[src/rtl/riscv8_pkg.sv]
// Shared definitions for the 8-bit RISC-V pipeline.
// Holds opcode constants, ALU op-class encodings and the 9-bit control
// bundle layout used by the IF/ID, ID/EX and EX/MEM stages, plus helpers
// that decide which source registers an instruction actually reads.
package riscv8_pkg;

    // Major opcodes
    localparam logic [6:0] OP_R   = 7'b0110011;
    localparam logic [6:0] OP_LD  = 7'b0000011;
    localparam logic [6:0] OP_SD  = 7'b0100011;
    localparam logic [6:0] OP_BEQ = 7'b1100011;
    localparam logic [6:0] OP_JAL = 7'b1101111;

    // ALU op classes produced by the control decoder
    localparam logic [1:0] ALU_OP_ADD   = 2'b00;
    localparam logic [1:0] ALU_OP_SUB   = 2'b01;
    localparam logic [1:0] ALU_OP_FUNCT = 2'b10;
    localparam logic [1:0] ALU_OP_JAL   = 2'b11;

    localparam int unsigned CTRL_W = 9;

    // Control bundle, MSB first: valid, branch, mem_read, mem_to_reg,
    // mem_write, alu_src, reg_write, alu_op[1:0]
    typedef struct packed {
        logic       valid;
        logic       branch;
        logic       mem_read;
        logic       mem_to_reg;
        logic       mem_write;
        logic       alu_src;
        logic       reg_write;
        logic [1:0] alu_op;
    } ctrl_t;

    // jal ignores its rs1 field
    function automatic logic uses_rs1(input logic [1:0] alu_op);
        return alu_op != ALU_OP_JAL;
    endfunction

    // rs2 is read by register-register ops and by stores (store data)
    function automatic logic uses_rs2(input logic alu_src, input logic mem_write);
        return ~alu_src | mem_write;
    endfunction

endpackage

[src/rtl/id_ex_stage_hazard_detect.sv]
// Load-use hazard detector (purely combinational).
// Ports:
//   id_valid, id_rs1, id_rs2    decode-slot validity and source indices
//   use_rs1, use_rs2            whether the decode instruction reads rs1/rs2
//   ex_valid, ex_mem_read, ex_rd  registered EX-stage load information
//   haz_c                       load in EX writes a register ID needs now
module hazard_detect #(
    parameter int unsigned REG_W = 5
) (
    input  logic             id_valid,
    input  logic [REG_W-1:0] id_rs1,
    input  logic [REG_W-1:0] id_rs2,
    input  logic             use_rs1,
    input  logic             use_rs2,
    input  logic             ex_valid,
    input  logic             ex_mem_read,
    input  logic [REG_W-1:0] ex_rd,
    output logic             haz_c
);

    logic load_in_ex_c;
    logic rs1_hit_c;
    logic rs2_hit_c;

    // x0 is never a real destination, so a load to x0 cannot cause a hazard
    assign load_in_ex_c = ex_valid & ex_mem_read & (ex_rd != REG_W'(0));
    assign rs1_hit_c    = use_rs1 & (ex_rd == id_rs1);
    assign rs2_hit_c    = use_rs2 & (ex_rd == id_rs2);
    assign haz_c        = id_valid & load_in_ex_c & (rs1_hit_c | rs2_hit_c);

endmodule

[src/rtl/id_ex_stage.sv]
// ID/EX pipeline register with load-use hazard handling.
// Captures decoded controls, operands and register indices into EX. On a
// load-use hazard it inserts a bubble and raises stall so fetch/decode hold;
// on flush it squashes the wrong-path ID instruction. bubble_cnt counts
// hazard bubbles (saturating) for performance debug.
// Ports:
//   clk, reset            clock, async active-high reset
//   id_*                  decode-stage controls, operands, indices
//   flush                 taken branch/jal in EX, ID slot is wrong-path
//   cnt_clr               synchronous clear of bubble_cnt
//   ex_*, ex_valid        registered EX-stage copies
//   stall                 combinational freeze request for PC and IF/ID
//   bubble_cnt            saturating hazard-bubble count
module id_ex_stage
    import riscv8_pkg::*;
#(
    parameter int unsigned DATA_W = 8,
    parameter int unsigned REG_W  = 5
) (
    input  logic              clk,
    input  logic              reset,
    input  logic              id_valid,
    input  logic              id_branch,
    input  logic              id_mem_read,
    input  logic              id_mem_to_reg,
    input  logic              id_mem_write,
    input  logic              id_alu_src,
    input  logic              id_reg_write,
    input  logic [1:0]        id_alu_op,
    input  logic [DATA_W-1:0] id_rs1_data,
    input  logic [DATA_W-1:0] id_rs2_data,
    input  logic [DATA_W-1:0] id_imm,
    input  logic [DATA_W-1:0] id_pc,
    input  logic [REG_W-1:0]  id_rs1,
    input  logic [REG_W-1:0]  id_rs2,
    input  logic [REG_W-1:0]  id_rd,
    input  logic [3:0]        id_funct,
    input  logic              flush,
    input  logic              cnt_clr,
    output logic              ex_valid,
    output logic              ex_branch,
    output logic              ex_mem_read,
    output logic              ex_mem_to_reg,
    output logic              ex_mem_write,
    output logic              ex_alu_src,
    output logic              ex_reg_write,
    output logic [1:0]        ex_alu_op,
    output logic [DATA_W-1:0] ex_rs1_data,
    output logic [DATA_W-1:0] ex_rs2_data,
    output logic [DATA_W-1:0] ex_imm,
    output logic [DATA_W-1:0] ex_pc,
    output logic [REG_W-1:0]  ex_rs1,
    output logic [REG_W-1:0]  ex_rs2,
    output logic [REG_W-1:0]  ex_rd,
    output logic [3:0]        ex_funct,
    output logic              stall,
    output logic [7:0]        bubble_cnt
);

    localparam int unsigned CNT_W   = 8;
    localparam logic [CNT_W-1:0] CNT_MAX = '1;

    ctrl_t             ctrl_q;
    ctrl_t             id_ctrl_c;
    logic              haz_c;
    logic [DATA_W-1:0] rs1_data_q;
    logic [DATA_W-1:0] rs2_data_q;
    logic [DATA_W-1:0] imm_q;
    logic [DATA_W-1:0] pc_q;
    logic [REG_W-1:0]  rs1_q;
    logic [REG_W-1:0]  rs2_q;
    logic [REG_W-1:0]  rd_q;
    logic [3:0]        funct_q;
    logic [CNT_W-1:0]  cnt_q;

    hazard_detect #(
        .REG_W (REG_W)
    ) u_hazard_detect (
        .id_valid    (id_valid),
        .id_rs1      (id_rs1),
        .id_rs2      (id_rs2),
        .use_rs1     (uses_rs1(id_alu_op)),
        .use_rs2     (uses_rs2(id_alu_src, id_mem_write)),
        .ex_valid    (ctrl_q.valid),
        .ex_mem_read (ctrl_q.mem_read),
        .ex_rd       (rd_q),
        .haz_c       (haz_c)
    );

    // A flush already kills the ID instruction, so no freeze is needed
    assign stall = haz_c & ~flush;

    // Decode controls, zeroed for an empty slot; if-form maps x on mem_to_reg to 0
    always_comb begin
        id_ctrl_c = '0;
        if (id_valid) begin
            id_ctrl_c.valid     = 1'b1;
            id_ctrl_c.branch    = id_branch;
            id_ctrl_c.mem_read  = id_mem_read;
            id_ctrl_c.mem_write = id_mem_write;
            id_ctrl_c.alu_src   = id_alu_src;
            id_ctrl_c.reg_write = id_reg_write;
            id_ctrl_c.alu_op    = id_alu_op;
            if (id_mem_to_reg) begin
                id_ctrl_c.mem_to_reg = 1'b1;
            end
        end
    end

    // Pipeline register: flush or hazard inserts a bubble, data fields hold
    always_ff @(posedge clk or posedge reset) begin
        if (reset) begin
            ctrl_q     <= '0;
            rs1_data_q <= '0;
            rs2_data_q <= '0;
            imm_q      <= '0;
            pc_q       <= '0;
            rs1_q      <= '0;
            rs2_q      <= '0;
            rd_q       <= '0;
            funct_q    <= '0;
        end else if (flush | haz_c) begin
            ctrl_q <= '0;
        end else begin
            ctrl_q     <= id_ctrl_c;
            rs1_data_q <= id_rs1_data;
            rs2_data_q <= id_rs2_data;
            imm_q      <= id_imm;
            pc_q       <= id_pc;
            rs1_q      <= id_rs1;
            rs2_q      <= id_rs2;
            rd_q       <= id_rd;
            funct_q    <= id_funct;
        end
    end

    // Saturating bubble counter; clear beats increment
    always_ff @(posedge clk or posedge reset) begin
        if (reset) begin
            cnt_q <= '0;
        end else if (cnt_clr) begin
            cnt_q <= '0;
        end else if (stall && (cnt_q != CNT_MAX)) begin
            cnt_q <= cnt_q + CNT_W'(1);
        end
    end

    assign ex_valid      = ctrl_q.valid;
    assign ex_branch     = ctrl_q.branch;
    assign ex_mem_read   = ctrl_q.mem_read;
    assign ex_mem_to_reg = ctrl_q.mem_to_reg;
    assign ex_mem_write  = ctrl_q.mem_write;
    assign ex_alu_src    = ctrl_q.alu_src;
    assign ex_reg_write  = ctrl_q.reg_write;
    assign ex_alu_op     = ctrl_q.alu_op;
    assign ex_rs1_data   = rs1_data_q;
    assign ex_rs2_data   = rs2_data_q;
    assign ex_imm        = imm_q;
    assign ex_pc         = pc_q;
    assign ex_rs1        = rs1_q;
    assign ex_rs2        = rs2_q;
    assign ex_rd         = rd_q;
    assign ex_funct      = funct_q;
    assign bubble_cnt    = cnt_q;

endmodule

[config.mk]
export PLATFORM = ihp-sg13g2
export DESIGN_NAME = id_ex_stage
export DESIGN_NICKNAME = d
export VERILOG_FILES = /design/src/rtl/riscv8_pkg.sv /design/src/rtl/id_ex_stage_hazard_detect.sv /design/src/rtl/id_ex_stage.sv
export SDC_FILE = /design/constraint.sdc
export NUM_CORES = 1
export LEC_CHECK = 0
export ABC_CLOCK_PERIOD_IN_PS = 1700
export CORE_MARGIN = 20
export CORE_UTILIZATION = 61
export DETAILED_ROUTE_END_ITERATION = 6
export DONT_BUFFER_PORTS = 1
export PLACE_DENSITY_LB_ADDON = 0.05
export REMOVE_ABC_BUFFERS = 1
export SETUP_SLACK_MARGIN = 0.02
export SYNTH_ARGS = -nofsm -noshare
export SYNTH_HDL_FRONTEND = slang
export SYNTH_SLANG_ARGS = --single-unit
[constraint.sdc]
create_clock -name clk -period 1.7 [get_ports clk]
set_input_delay 0 -clock clk [delete_from_list [all_inputs] [get_ports clk]]
set_output_delay 0 -clock clk [all_outputs]
set_load 0.05 [all_outputs]
Yosys cells after proc, flatten, opt, wreduce, memory -nomap -nowiden
Cells that the tools add are included.
Operators by class
  reduce and logical (&&, ||, !) cells: 3
  equality and inequality tests: 4
  $add $sub $neg: 1
  bitwise logic cells: 12
  muxes and demuxes: 5
Operators with widths (number)
  $mux W9: 2
  $mux W8: 2
  $eq A5 B5 Y1: 2
  $add A8 B1 Y8 const B: 1
  $ne A8 B8 Y1 const B: 1
  $and A1 B1 Y1: 7
  $reduce_bool A5 Y1: 1
  $or A1 B1 Y1: 3
  $ne A2 B2 Y1 const B: 1
  $not A1 Y1: 2
  $reduce_bool A2 Y1: 1
  $logic_and A1 B1 Y1: 1
  $mux W1: 1
Word-level totals
  input port bits: 64
  register bits: 68
  word-level logic and storage cells: 42
  output and inout port bits: 69

Longest topological paths before layout
Gate-level depths: netlist of run 1.
  depth in word-level cells: 9
  gate-level depth with buffers: 7

Hierarchy
Synthesis of run 1 repeated with hierarchy kept, for this count alone.
Second synthesis, totals
  cells, all modules: 197
  area total of the unflattened synthesis: 5038.6 µm²
Modules (own cells, without submodules)
  id_ex_stage: cells an instance 179, sequential area each 3331.2 µm², area an instance 4791.8 µm², times used 1
  hazard_detect: cells an instance 18, sequential area each 0.0 µm², area an instance 246.8 µm², times used 1

Least setup slack after synthesis of run 1
OpenSTA, ideal clock, no wires.
  kind: flip-flop to flip-flop
  from: register rd_q[4], in the netlist ex_rd[4]
  to: register funct_q[0], in the netlist ex_funct[0]
  stages on the path, launching flop included: 8
  required time: 1577 ps
  library setup time: 123 ps
  setup slack: 279 ps
  arrival time: 1297 ps
  clock period less this slack: 1421 ps
  buffers on the path: 2
  path through: dfrbpq_1 xor2_1 nor4_2 a22oi_1 o21ai_1 buf_8 buf_16 mux2_1
Between the ends
  cells in the longest elaborated chain, start to end: 5
Ends and longest elaborated chain
  from (decl): RTL line id_ex_stage.sv:72  | logic [REG_W-1:0] rd_q;
  from (signal assigned): RTL line id_ex_stage.sv:132  | rd_q <= id_rd;
  $eq A5 B5 Y1, or another cell as far along: RTL line id_ex_stage_hazard_detect.sv:27  | assign rs1_hit_c = use_rs1 & (ex_rd == id_rs1);
  $and A1 B1 Y1 (on tied branches): RTL line id_ex_stage_hazard_detect.sv:27, id_ex_stage_hazard_detect.sv:26, id_ex_stage_hazard_detect.sv:28
  $or A1 B1 Y1 / $and A1 B1 Y1 (equally long branches): RTL line id_ex_stage_hazard_detect.sv:29  | assign haz_c = id_valid & load_in_ex_c & (rs1_hit_c | rs2_hit_c);
  $and A1 B1 Y1 (*): RTL line id_ex_stage_hazard_detect.sv:29
  $or A1 B1 Y1 (*): RTL line id_ex_stage.sv:122  | end else if (flush | haz_c) begin
  to (signal assigned): RTL line id_ex_stage.sv:133  | funct_q <= id_funct;
  to (decl): RTL line id_ex_stage.sv:73  | logic [3:0] funct_q;
Mark *: on every way between the ends. The rest lies on a longest branch, timed or not.
A chain may end at the register's enable or synchronous reset.

Worst setup path after layout of run 1
  from: register rd_q[4], in the netlist ex_rd[4]
  to: register imm_q[4], in the netlist ex_imm[4]
Between the ends
  cells in the longest elaborated chain, start to end: 5
Ends and longest elaborated chain
  $eq A5 B5 Y1, or another cell as far along: RTL line id_ex_stage_hazard_detect.sv:27
  $and A1 B1 Y1 (on tied branches): RTL line id_ex_stage_hazard_detect.sv:27, id_ex_stage_hazard_detect.sv:26, id_ex_stage_hazard_detect.sv:28
  $or A1 B1 Y1 / $and A1 B1 Y1 (equally long branches): RTL line id_ex_stage_hazard_detect.sv:29
  $and A1 B1 Y1 (*): RTL line id_ex_stage_hazard_detect.sv:29
  $or A1 B1 Y1 (*): RTL line id_ex_stage.sv:122
  to (signal assigned): RTL line id_ex_stage.sv:128  | imm_q <= id_imm;
  to (decl): RTL line id_ex_stage.sv:68  | logic [DATA_W-1:0] imm_q;
Marks and branches as above.

==> results of run 1 <==
-- logic make-up (layout without fill, tap and decap cells) --
| family | count (synthesis) | after routing | share of synthesized area, % |
|---|---|---|---|
| flops | 68 | 68 | 60.48 |
| simple gates | 68 | 68 | 11.36 |
| mux | 52 | 52 | 17.13 |
| buf+inv | 24 | 140 | 5.731 |
| compound gates | 15 | 15 | 2.666 |
| xor+xnor | 10 | 10 | 2.635 |
-- repair_timing --
action / CTS / global route
setup buffers: 0 / 2
hold endpoints to repair: 73 / 0
setup endpoints to repair: 0 / 16
resized for setup: 0 / 1
hold buffers: 63 / 0
-- per-layer routing --
layer | GRT usage [%] | vias up | part of all wire [%]
Metal1 | - | 1089 | -
Metal2 | 25.37 | 1093 | 54
Metal3 | 13.58 | 55 | 43
Metal4 | 0.1312 | 0 | 2.9
Metal5 | 0 | - | 0
-- power by group through the flow --
stage	registers [mW]	clock network [mW]	logic, mW
5_1_grt	2.54	1.27	0.334
3_3_place_gp	2.55	0	0.201
4_1_cts	2.53	1.20	0.306
3_5_place_dp	2.55	0	0.210
6_report	2.53	1.20	0.314
2_1_floorplan	2.54	0	0.164
-- final timing paths --
check | startpoint | end | slack (ps) | cells past startpoint
worst max-delay path | ex_rd[4] | ex_imm[4] | 120 | 8
worst min register to register | bubble_cnt[7] | bubble_cnt[7] | 470 | 2
min in group asynchronous | reset | ex_rs2_data[7] | 340 | 2
worst max register to register | ex_rd[4] | ex_imm[4] | 120 | 8
max in group asynchronous | reset | ex_alu_src | 810 | 4
worst min-delay path | id_valid | bubble_cnt[6] | 100 | 6
-- layout by cell type (no fill, tap or decap) --
cell	count
a21oi_1	3
a221oi_1	1
a22oi_1	3
and2_1	3
and3_1	1
and4_1	2
buf_1	23
buf_2	7
buf_4	3
buf_8	16
dfrbpq_1	68
dlygate4sd3_1	63
inv_1	28
mux2_1	52
nand2_1	9
nand2b_1	5
nand3_1	2
nand4_1	1
nor2_1	20
nor2b_1	6
nor3_1	9
nor4_1	3
nor4_2	3
o21ai_1	8
or2_1	1
or3_1	2
or4_1	1
xor2_1	10
-- worst register-to-register path, delay by kind of cell, from the launching register on --
family | cells | stage delay (ps)
xor gates and xnor gates | 1 | 140
muxes | 1 | 180
buffers and inverters | 3 | 470
DFF | 1 | 210
and+or+nand+nor | 1 | 210
AOI/OAI and AO/OA | 2 | 240
-- layout make-up --
cell class | instances | area, um2 | area share [%]
clock inverters | 12 | 65.32 | 0.9283
clock buffers | 17 | 391.9 | 5.570
repair buffers | 95 | 1288 | 18.31
flip-flops and latches | 68 | 3331 | 47.34
inverters | 16 | 87.09 | 1.238
multi-input cells | 145 | 1872 | 26.61
-- stage by stage --
step	hold WS, ps	power, mW	utilization (%)	instances
2_1_floorplan	52.72	2.708	-	229
3_3_place_gp	57.64	2.750	64.15	257
3_5_place_dp	59.31	2.762	64.15	257
4_1_cts	62.04	4.037	81.47	349
5_1_grt	108.4	4.149	82.02	353
6_report	104.5	4.045	82.02	353
==> flow_metrics.env, run 1 <==
export IMPL_grt_start_max_net_pins=17
export IMPL_synth_seq_cells=68
export IMPL_cts_buffer_depth=2
export IMPL_syn_inst=237
export IMPL_worstPathMaxFanout=8
export IMPL_cp_required_ps=1910
export IMPL_cts_tree="built"
export IMPL_hpwl_um=8993
export IMPL_clkLatencyLatePin_ps=330
export IMPL_clkTransAtPathRegs_ps=30
export IMPL_io_pins=133
export IMPL_syn_to_final_growth_pct=27.73
export IMPL_die_h_um=135.0
export IMPL_diodes=0
export IMPL_hold_path_class="primary input to flop"
export IMPL_nWellTaps=0
export IMPL_wl_metal3_um=5367
export IMPL_clock_tree_root_cell="buf_4"
export IMPL_vias_per_cell=6.337
export IMPL_min_period_over_period_pct=93.08
export IMPL_combPwrFrac_pct=7.8
export IMPL_gp_congestion=0.5512
export IMPL_drt_first_pass_iters=4
export IMPL_overflow=0
export IMPL_dp_slack_ps=130.5
export IMPL_grt_usage_pct=9.393
export IMPL_start_util_pct=64.21
export IMPL_grt_pass1_wl_um=17920
export IMPL_dpl_instance_area_um2=5503
export IMPL_yosysSeqAreaShare_pct=60.48
export IMPL_num_fill_cells=267
export IMPL_pwr_share_clk_pct=29.6
export IMPL_power_leakage_nw=167.9
export IMPL_critPathCaptureType="flop"
export IMPL_worst_pin_slew_ps=316.2
export IMPL_pwr_share_seq_pct=62.6
export IMPL_max_stage_delay_ps=210
export IMPL_dieArea_um2=18230
export IMPL_path_buf_inv=3
export IMPL_die_x_um=135.0
export IMPL_min_period_ps=1582
export IMPL_yosysMostFrequentCell="dfrbpq_1"
export IMPL_ir_drop_mv=5.444
export IMPL_cts_num_sinks=68
export IMPL_status="complete, but fails checks"
export IMPL_cts_made_buffers=17
export IMPL_routed_wl_um=12520
export IMPL_drive_gt1_share_pct=8.215
export IMPL_coreArea_um2=8578
export IMPL_critical_path_slowest_cell="dfrbpq_1"
export IMPL_critPathMostFrequentCell="buf_2"
export IMPL_synthTopCellsByArea="dfrbpq_1, mux2_1, buf_16"
export IMPL_grt_pass1_vias=2218
export IMPL_maxSlewViolCount=0
export IMPL_portBuffers=0
export IMPL_start_kind="flop"
export IMPL_route_antenna_remaining_nets=0
export IMPL_timing_fmax_ghz=0.6320
export IMPL_drv_cap=0
export IMPL_netlist_top_cells_count="dfrbpq_1, mux2_1, nor2_1"
export IMPL_drt_metal2_wl_um=6794
export IMPL_antenna_found_initial=0
export IMPL_fp_row_count=24
export IMPL_worst_ep_arrival_time_ps=1790
export IMPL_crit_chain="xor2_1, nor4_2, a22oi_1, o21ai_1, buf_4, buf_2, buf_2, mux2_1"
export IMPL_syn_area_per_cell_um2=23.24
export IMPL_final_nets=407
export IMPL_criticalPathCategory="flop to flop"
export IMPL_yosys_warnings=1
export IMPL_finalHoldViolCount=0
export IMPL_synth_cell_area_um2=5509
export IMPL_htree_levels=4
export IMPL_synthFlopType="dfrbpq_1"
export IMPL_fin_ws_ps=117.6
export IMPL_critPathTopFamily="buffers and inverters"
export IMPL_violations="max-fanout violations"
export IMPL_slew_headroom_pct=87.39
export IMPL_internal_power_mw=3.188
export IMPL_swShare_pct=21.18
export IMPL_wl_per_cell_um=35.47
export IMPL_dr_wl_metal4_um=359
export IMPL_drv_fanout=1
export IMPL_synth_top_area_cell="dfrbpq_1"
export IMPL_rsz0062_at_grt="no"
export IMPL_yosysTopAreaCellShare_pct=60.48
export IMPL_timing_clock_skew_ps=5.962
export IMPL_design_area_um2=7036
export IMPL_synth_cell_types=27
export IMPL_power_density_nw_per_um2=574.8
export IMPL_drt_iter0_drc=137
export IMPL_vias=2237
export IMPL_setup_viol=0
export IMPL_power_switching_mw=0.8566
export IMPL_drc_errors=0
export IMPL_fin_setup_tns_ps=0
Note: power is estimated with default switching activity, not from simulation.
==> run 2: changes to the inputs <==
--- a/config.mk
+++ b/config.mk
@@ -5,14 +5,16 @@
 export SDC_FILE = /design/constraint.sdc
 export NUM_CORES = 1
 export LEC_CHECK = 0
-export ABC_CLOCK_PERIOD_IN_PS = 1700
+export ABC_CLOCK_PERIOD_IN_PS = 1400
 export CORE_MARGIN = 20
-export CORE_UTILIZATION = 61
+export CORE_UTILIZATION = 56
+export CTS_BUF_LIST = sg13g2_buf_8
 export DETAILED_ROUTE_END_ITERATION = 6
 export DONT_BUFFER_PORTS = 1
 export PLACE_DENSITY_LB_ADDON = 0.05
 export REMOVE_ABC_BUFFERS = 1
 export SETUP_SLACK_MARGIN = 0.02
+export SKIP_LAST_GASP = 1
 export SYNTH_ARGS = -nofsm -noshare
 export SYNTH_HDL_FRONTEND = slang
 export SYNTH_SLANG_ARGS = --single-unit
==> constraint.sdc (replaced) <==
create_clock -name clk -period 1.4 [get_ports clk]
set_input_delay 0 -clock clk [delete_from_list [all_inputs] [get_ports clk]]
set_output_delay 0 -clock clk [all_outputs]
set_load 0.05 [all_outputs]
==> flow_metrics.env, run 2 (synthesis gave the netlist of run 1 again) <==
export IMPL_diodes=0
export IMPL_setup_viol=0
export IMPL_critPathCaptureType="flop"
export IMPL_nWellTaps=0
export IMPL_io_pins=133
export IMPL_clock_tree_root_cell="buf_8"
export IMPL_critical_path_slowest_cell="dfrbpq_2"
export IMPL_min_period_over_period_pct=94.30
export IMPL_cts_tree="built"
export IMPL_dieArea_um2=19370
export IMPL_utilization_pct=79.73
export IMPL_design_area_um2=7450
export IMPL_route_antenna_remaining_nets=0
export IMPL_r2r_slack_ps=80
export IMPL_max_stage_delay_ps=190
export IMPL_grt_pass1_wl_um=18120
export IMPL_drt_first_pass_iters=4
export IMPL_crit_chain="xor2_1, nor4_2, a22oi_1, o21ai_1, buf_2, buf_8, buf_16, buf_16, mux2_1"
export IMPL_drive_gt1_share_pct=12.34
export IMPL_num_fill_cells=310
export IMPL_drv_cap=0
export IMPL_fp_row_count=25
export IMPL_worst_pin_slew_ps=305.1
export IMPL_routed_wl_um=12790
export IMPL_ir_drop_mv=5.786
export IMPL_fin_setup_tns_ps=0
export IMPL_power_leakage_nw=195.6
export IMPL_vias_per_cell=5.984
export IMPL_portBuffers=0
export IMPL_criticalPathCategory="flop to flop"
export IMPL_htree_levels=4
export IMPL_cp_required_ps=1500
export IMPL_grt_pass1_vias=2345
export IMPL_post_place_cells=277
export IMPL_final_nets=435
export IMPL_worstPathMaxFanout=8
export IMPL_critPathMostFrequentCell="buf_16"
export IMPL_coreArea_um2=9344
export IMPL_worst_ep_arrival_time_ps=1420
export IMPL_min_period_ps=1320
export IMPL_power_density_nw_per_um2=666.5
export IMPL_finalHoldViolCount=0
export IMPL_status="complete, but fails checks"
export IMPL_dp_slack_ps=-81.59
export IMPL_hpwl_um=9046
export IMPL_grt_usage_pct=8.638
export IMPL_vias=2280
export IMPL_drc_errors=0
export IMPL_clkTransAtPathRegs_ps=30
export IMPL_cts_num_sinks=68
export IMPL_drv_fanout=1
export IMPL_antenna_found_initial=0
export IMPL_gp_congestion=0.5724
export IMPL_slew_headroom_pct=87.83
export IMPL_clkLatencyLatePin_ps=220
export IMPL_overflow=0
export IMPL_final_common_cell="dfrbpq_1"
export IMPL_timing_clock_skew_ps=4.793
export IMPL_dpl_instance_area_um2=5703
export IMPL_die_h_um=139.2
export IMPL_start_kind="flop"
export IMPL_die_x_um=139.2
export IMPL_multi_input_area_um2=1912
export IMPL_cts_made_buffers=17
export IMPL_violations="max-fanout violations"
export IMPL_drt_iter0_drc=139
export IMPL_syn_to_final_growth_pct=35.24
export IMPL_maxSlewViolCount=0
export IMPL_instances_no_fill=381
export IMPL_wl_per_cell_um=33.58
export IMPL_start_util_pct=58.95
export IMPL_hold_path_class="primary input to flop"
export IMPL_fin_ws_ps=79.87
export IMPL_cts_buffer_depth=2
export IMPL_final_cell_mix="dfrbpq_1, dlygate4sd3_1, mux2_1"
export IMPL_grt_start_max_net_pins=17
export IMPL_regArea_um2=3339
export IMPL_timing_fmax_ghz=0.7575
export IMPL_rsz0062_at_grt="yes"
## run 2: cell count changes in the layout (fill, tap and decap cells not counted), sizes merged
cell and delta:
buf +29, dlygate4sd3 -1
## run 2: routing by layer
layer	vias up	track usage, %	wire length, um	part of all wire [%]
Metal1	1154	-	-	-
Metal5	-	0	0	0
Metal2	1087	23.67	7338	57
Metal4	0	0	182	1.4
Metal3	39	12.34	5273	41
## run 2: where the power goes
part / switching, mW / internal (mW) / total (mW)
Combinational: 0.178 / 0.252 / 0.430
Sequential: 0.306 / 2.77 / 3.08
Clock: 0.551 / 0.907 / 1.46
## run 2: metrics by stage
stage	total power, mW	hold slack [ps]
floorplan	3.288	52.72
global placement	3.360	57.97
detailed placement	3.376	59.52
CTS	4.949	8.910
global route	5.092	44.97
finish	4.965	39.13
## run 2: worst paths after layout
kind	startpoint	end	depth (start not counted)
worst max-delay path	ex_rd[2]	ex_funct[3]	9
worst min-delay path	flush	ex_alu_op[1]	4
worst max register to register	ex_rd[2]	ex_funct[3]	9
worst min register to register	bubble_cnt[4]	bubble_cnt[5]	3
max in group asynchronous	reset	ex_pc[4]	4
min in group asynchronous	reset	ex_rs1_data[5]	2
## run 2: what timing repair did
item / in CTS / in global routing
hold buffers: 62 / 0
setup buffers: 3 / 8
pin swaps: 4 / 8
hold endpoints to repair: 69 / 0
resized for setup: 5 / 16
endpoints found under the setup margin: 33 / 38
## run 2: worst max-delay path, delay by kind of cell, from the launching register on
kind            cells  cell delay, ps
simple gates        1             180
compound gates      2             200
xor+xnor            1             120
buf+inv             4             350
flops               1             190
mux                 1             160
## run 2: cell type report
type	instances	share of cell area [%]
Clock inverter	12	0.8768
Sequential cell	68	44.81
Timing Repair Buffer	123	22.09
Multi-Input combinational cell	145	25.67
Clock buffer	17	5.382
Inverter	16	1.169
==> run 3: changes to the inputs <==
--- a/config.mk
+++ b/config.mk
@@ -5,9 +5,9 @@
 export SDC_FILE = /design/constraint.sdc
 export NUM_CORES = 1
 export LEC_CHECK = 0
-export ABC_CLOCK_PERIOD_IN_PS = 1400
+export ABC_CLOCK_PERIOD_IN_PS = 1300
 export CORE_MARGIN = 20
-export CORE_UTILIZATION = 56
+export CORE_UTILIZATION = 63
 export CTS_BUF_LIST = sg13g2_buf_8
 export DETAILED_ROUTE_END_ITERATION = 6
 export DONT_BUFFER_PORTS = 1
==> constraint.sdc (replaced) <==
create_clock -name clk -period 1.3 [get_ports clk]
set_input_delay 0 -clock clk [delete_from_list [all_inputs] [get_ports clk]]
set_output_delay 0 -clock clk [all_outputs]
set_load 0.05 [all_outputs]
==> flow_metrics.env, run 3 (synthesis gave the netlist of run 1 again) <==
export IMPL_status="complete, but fails checks"
export IMPL_violations="max-fanout violations, negative setup slack"
export IMPL_fin_ws_ps=-150.7
export IMPL_hold_path_class="primary input to flop"
export IMPL_fin_setup_tns_ps=-5048
export IMPL_drive_gt1_share_pct=16.28
export IMPL_design_area_um2=7677
export IMPL_start_util_pct=65.21
export IMPL_coreArea_um2=8448
export IMPL_crit_chain="xor2_1, nor4_2, a22oi_1, o21ai_1, buf_1, buf_8, buf_16, mux2_1"
export IMPL_critPathCaptureType="flop"
export IMPL_timing_clock_skew_ps=4.805
export IMPL_portBuffers=0
export IMPL_clock_tree_root_cell="buf_8"
export IMPL_critical_path_slowest_cell="dfrbpq_2"
export IMPL_wl_per_cell_um=40.21
export IMPL_drt_iter0_drc=285
export IMPL_drv_cap=0
export IMPL_power_mw=5.457
export IMPL_clkTransAtPathRegs_ps=30
export IMPL_drt_first_pass_iters=4
export IMPL_die_x_um=133.5
export IMPL_routed_wl_um=15560
export IMPL_final_common_cell="dfrbpq_1"
export IMPL_cts_made_buffers=17
export IMPL_final_cell_mix="dfrbpq_1, dlygate4sd3_1, mux2_1"
export IMPL_min_period_ps=1451
export IMPL_route_antenna_remaining_nets=0
export IMPL_syn_to_final_growth_pct=39.36
export IMPL_start_kind="flop"
export IMPL_criticalPathCategory="flop to flop"
export IMPL_setup_viol=55
export IMPL_drt_metal2_wl_um=9023
export IMPL_slew_headroom_pct=88.64
export IMPL_power_density_nw_per_um2=710.8
export IMPL_grt_pass1_wl_um=19940
export IMPL_drc_errors=0
export IMPL_timing_fmax_ghz=0.6893
export IMPL_rsz0062_at_grt="yes"
export IMPL_max_stage_delay_ps=210
export IMPL_vias_per_cell=6.667
export IMPL_dieArea_um2=17820
export IMPL_fp_row_count=24
export IMPL_antenna_found_initial=0
export IMPL_drv_fanout=1
export IMPL_diodes=0
export IMPL_grt_pass1_vias=2455
export IMPL_overflow=0
export IMPL_num_fill_cells=185
export IMPL_final_nets=441
export IMPL_hpwl_um=9442
export IMPL_path_buf_inv=3
export IMPL_min_period_over_period_pct=111.6
export IMPL_cp_required_ps=1390
export IMPL_maxSlewViolCount=0
export IMPL_worst_ep_arrival_time_ps=1540
export IMPL_power_leakage_nw=138.8
export IMPL_finalHoldViolCount=0
export IMPL_vias=2580
export IMPL_wl_metal3_um=5731
export IMPL_io_pins=133
export IMPL_nWellTaps=0
export IMPL_ir_drop_mv=5.104
export IMPL_dpl_instance_area_um2=5753
export IMPL_worstPathMaxFanout=7
export IMPL_cts_buffer_depth=2
export IMPL_worst_pin_slew_ps=284.8
export IMPL_dr_wl_metal4_um=805
export IMPL_cts_tree="built"
export IMPL_grt_usage_pct=10.73
export IMPL_htree_levels=4
export IMPL_clkLatencyLatePin_ps=220
export IMPL_utilization_pct=90.87
export IMPL_cts_num_sinks=68
export IMPL_gp_congestion=0.5868
export IMPL_grt_start_max_net_pins=17
export IMPL_critPathTopFamily="buffers and inverters"
export IMPL_die_h_um=133.5
## run 3: cell types whose count changed in the layout (fill, tap and decap cells not counted), moves of 2 or more
cell | previous run | this run
buf_2 | 7 | 11
nor3_2 | 2 | 6
buf_1 | 43 | 40
buf_8 | 21 | 26
buf_16 | 2 | 4
nor3_1 | 7 | 3
## run 3: cell type report
cell class / instances / area, um2 / share of cell area (%)
Clock buffer: 17 / 401.0 / 5.223
Clock inverter: 12 / 65.32 / 0.8509
Inverter: 16 / 87.09 / 1.134
Multi-Input combinational cell: 145 / 1945 / 25.34
Sequential cell: 68 / 3340 / 43.51
Timing Repair Buffer: 129 / 1838 / 23.94
## run 3: worst reg2reg max path, delay by kind of cell, from the launching register on
kind	cells	stage delay [ps]
flops	1	210
compound gates	2	270
mux	1	190
simple gates	1	200
xor+xnor	1	140
buf+inv	3	320
## run 3: final timing paths
kind | startpoint | to | slack [ps] | cells past startpoint
worst min-delay path | flush | ex_alu_src | 20 | 4
worst min register to register | bubble_cnt[0] | bubble_cnt[0] | 380 | 2
worst max register to register | ex_rd[2] | ex_imm[2] | -150 | 8
max in group asynchronous | reset | ex_rs1[3] | 720 | 3
worst max-delay path | ex_rd[2] | ex_imm[2] | -150 | 8
min in group asynchronous | reset | ex_rs2_data[4] | 30 | 1
## run 3: per-stage QoR
step / hold slack (ps) / setup WS, ps / instances
after floorplan: 52.72 / -1708 / 229
after global placement: 58.34 / -22.14 / 278
after detailed placement: 59.18 / -126.1 / 278
after CTS: 4.415 / -54.12 / 380
after global routing: 24.02 / -221.8 / 387
final: 21.91 / -150.7 / 387
## run 3: timing repair
item | 4_1_cts | 5_1_grt
resized for setup | 19 | 19
hold buffers | 61 | 0
pin swaps | 11 | 16
setup buffers | 12 | 6
endpoints found under the hold margin | 67 | 0
endpoints found under the setup margin | 54 | 69
## run 3: layer usage
layer,vias to the layer above,share of wire (%),global-route usage [%]
Metal5,-,0,0
Metal4,0,5.2,0.1348
Metal3,138,37,14.13
Metal2,1270,58,30.99
Metal1,1172,-,-
## run 3: power by group
group / internal [mW] / switching [mW]
clock network: 0.978 / 0.626
registers: 2.98 / 0.343
logic: 0.301 / 0.225
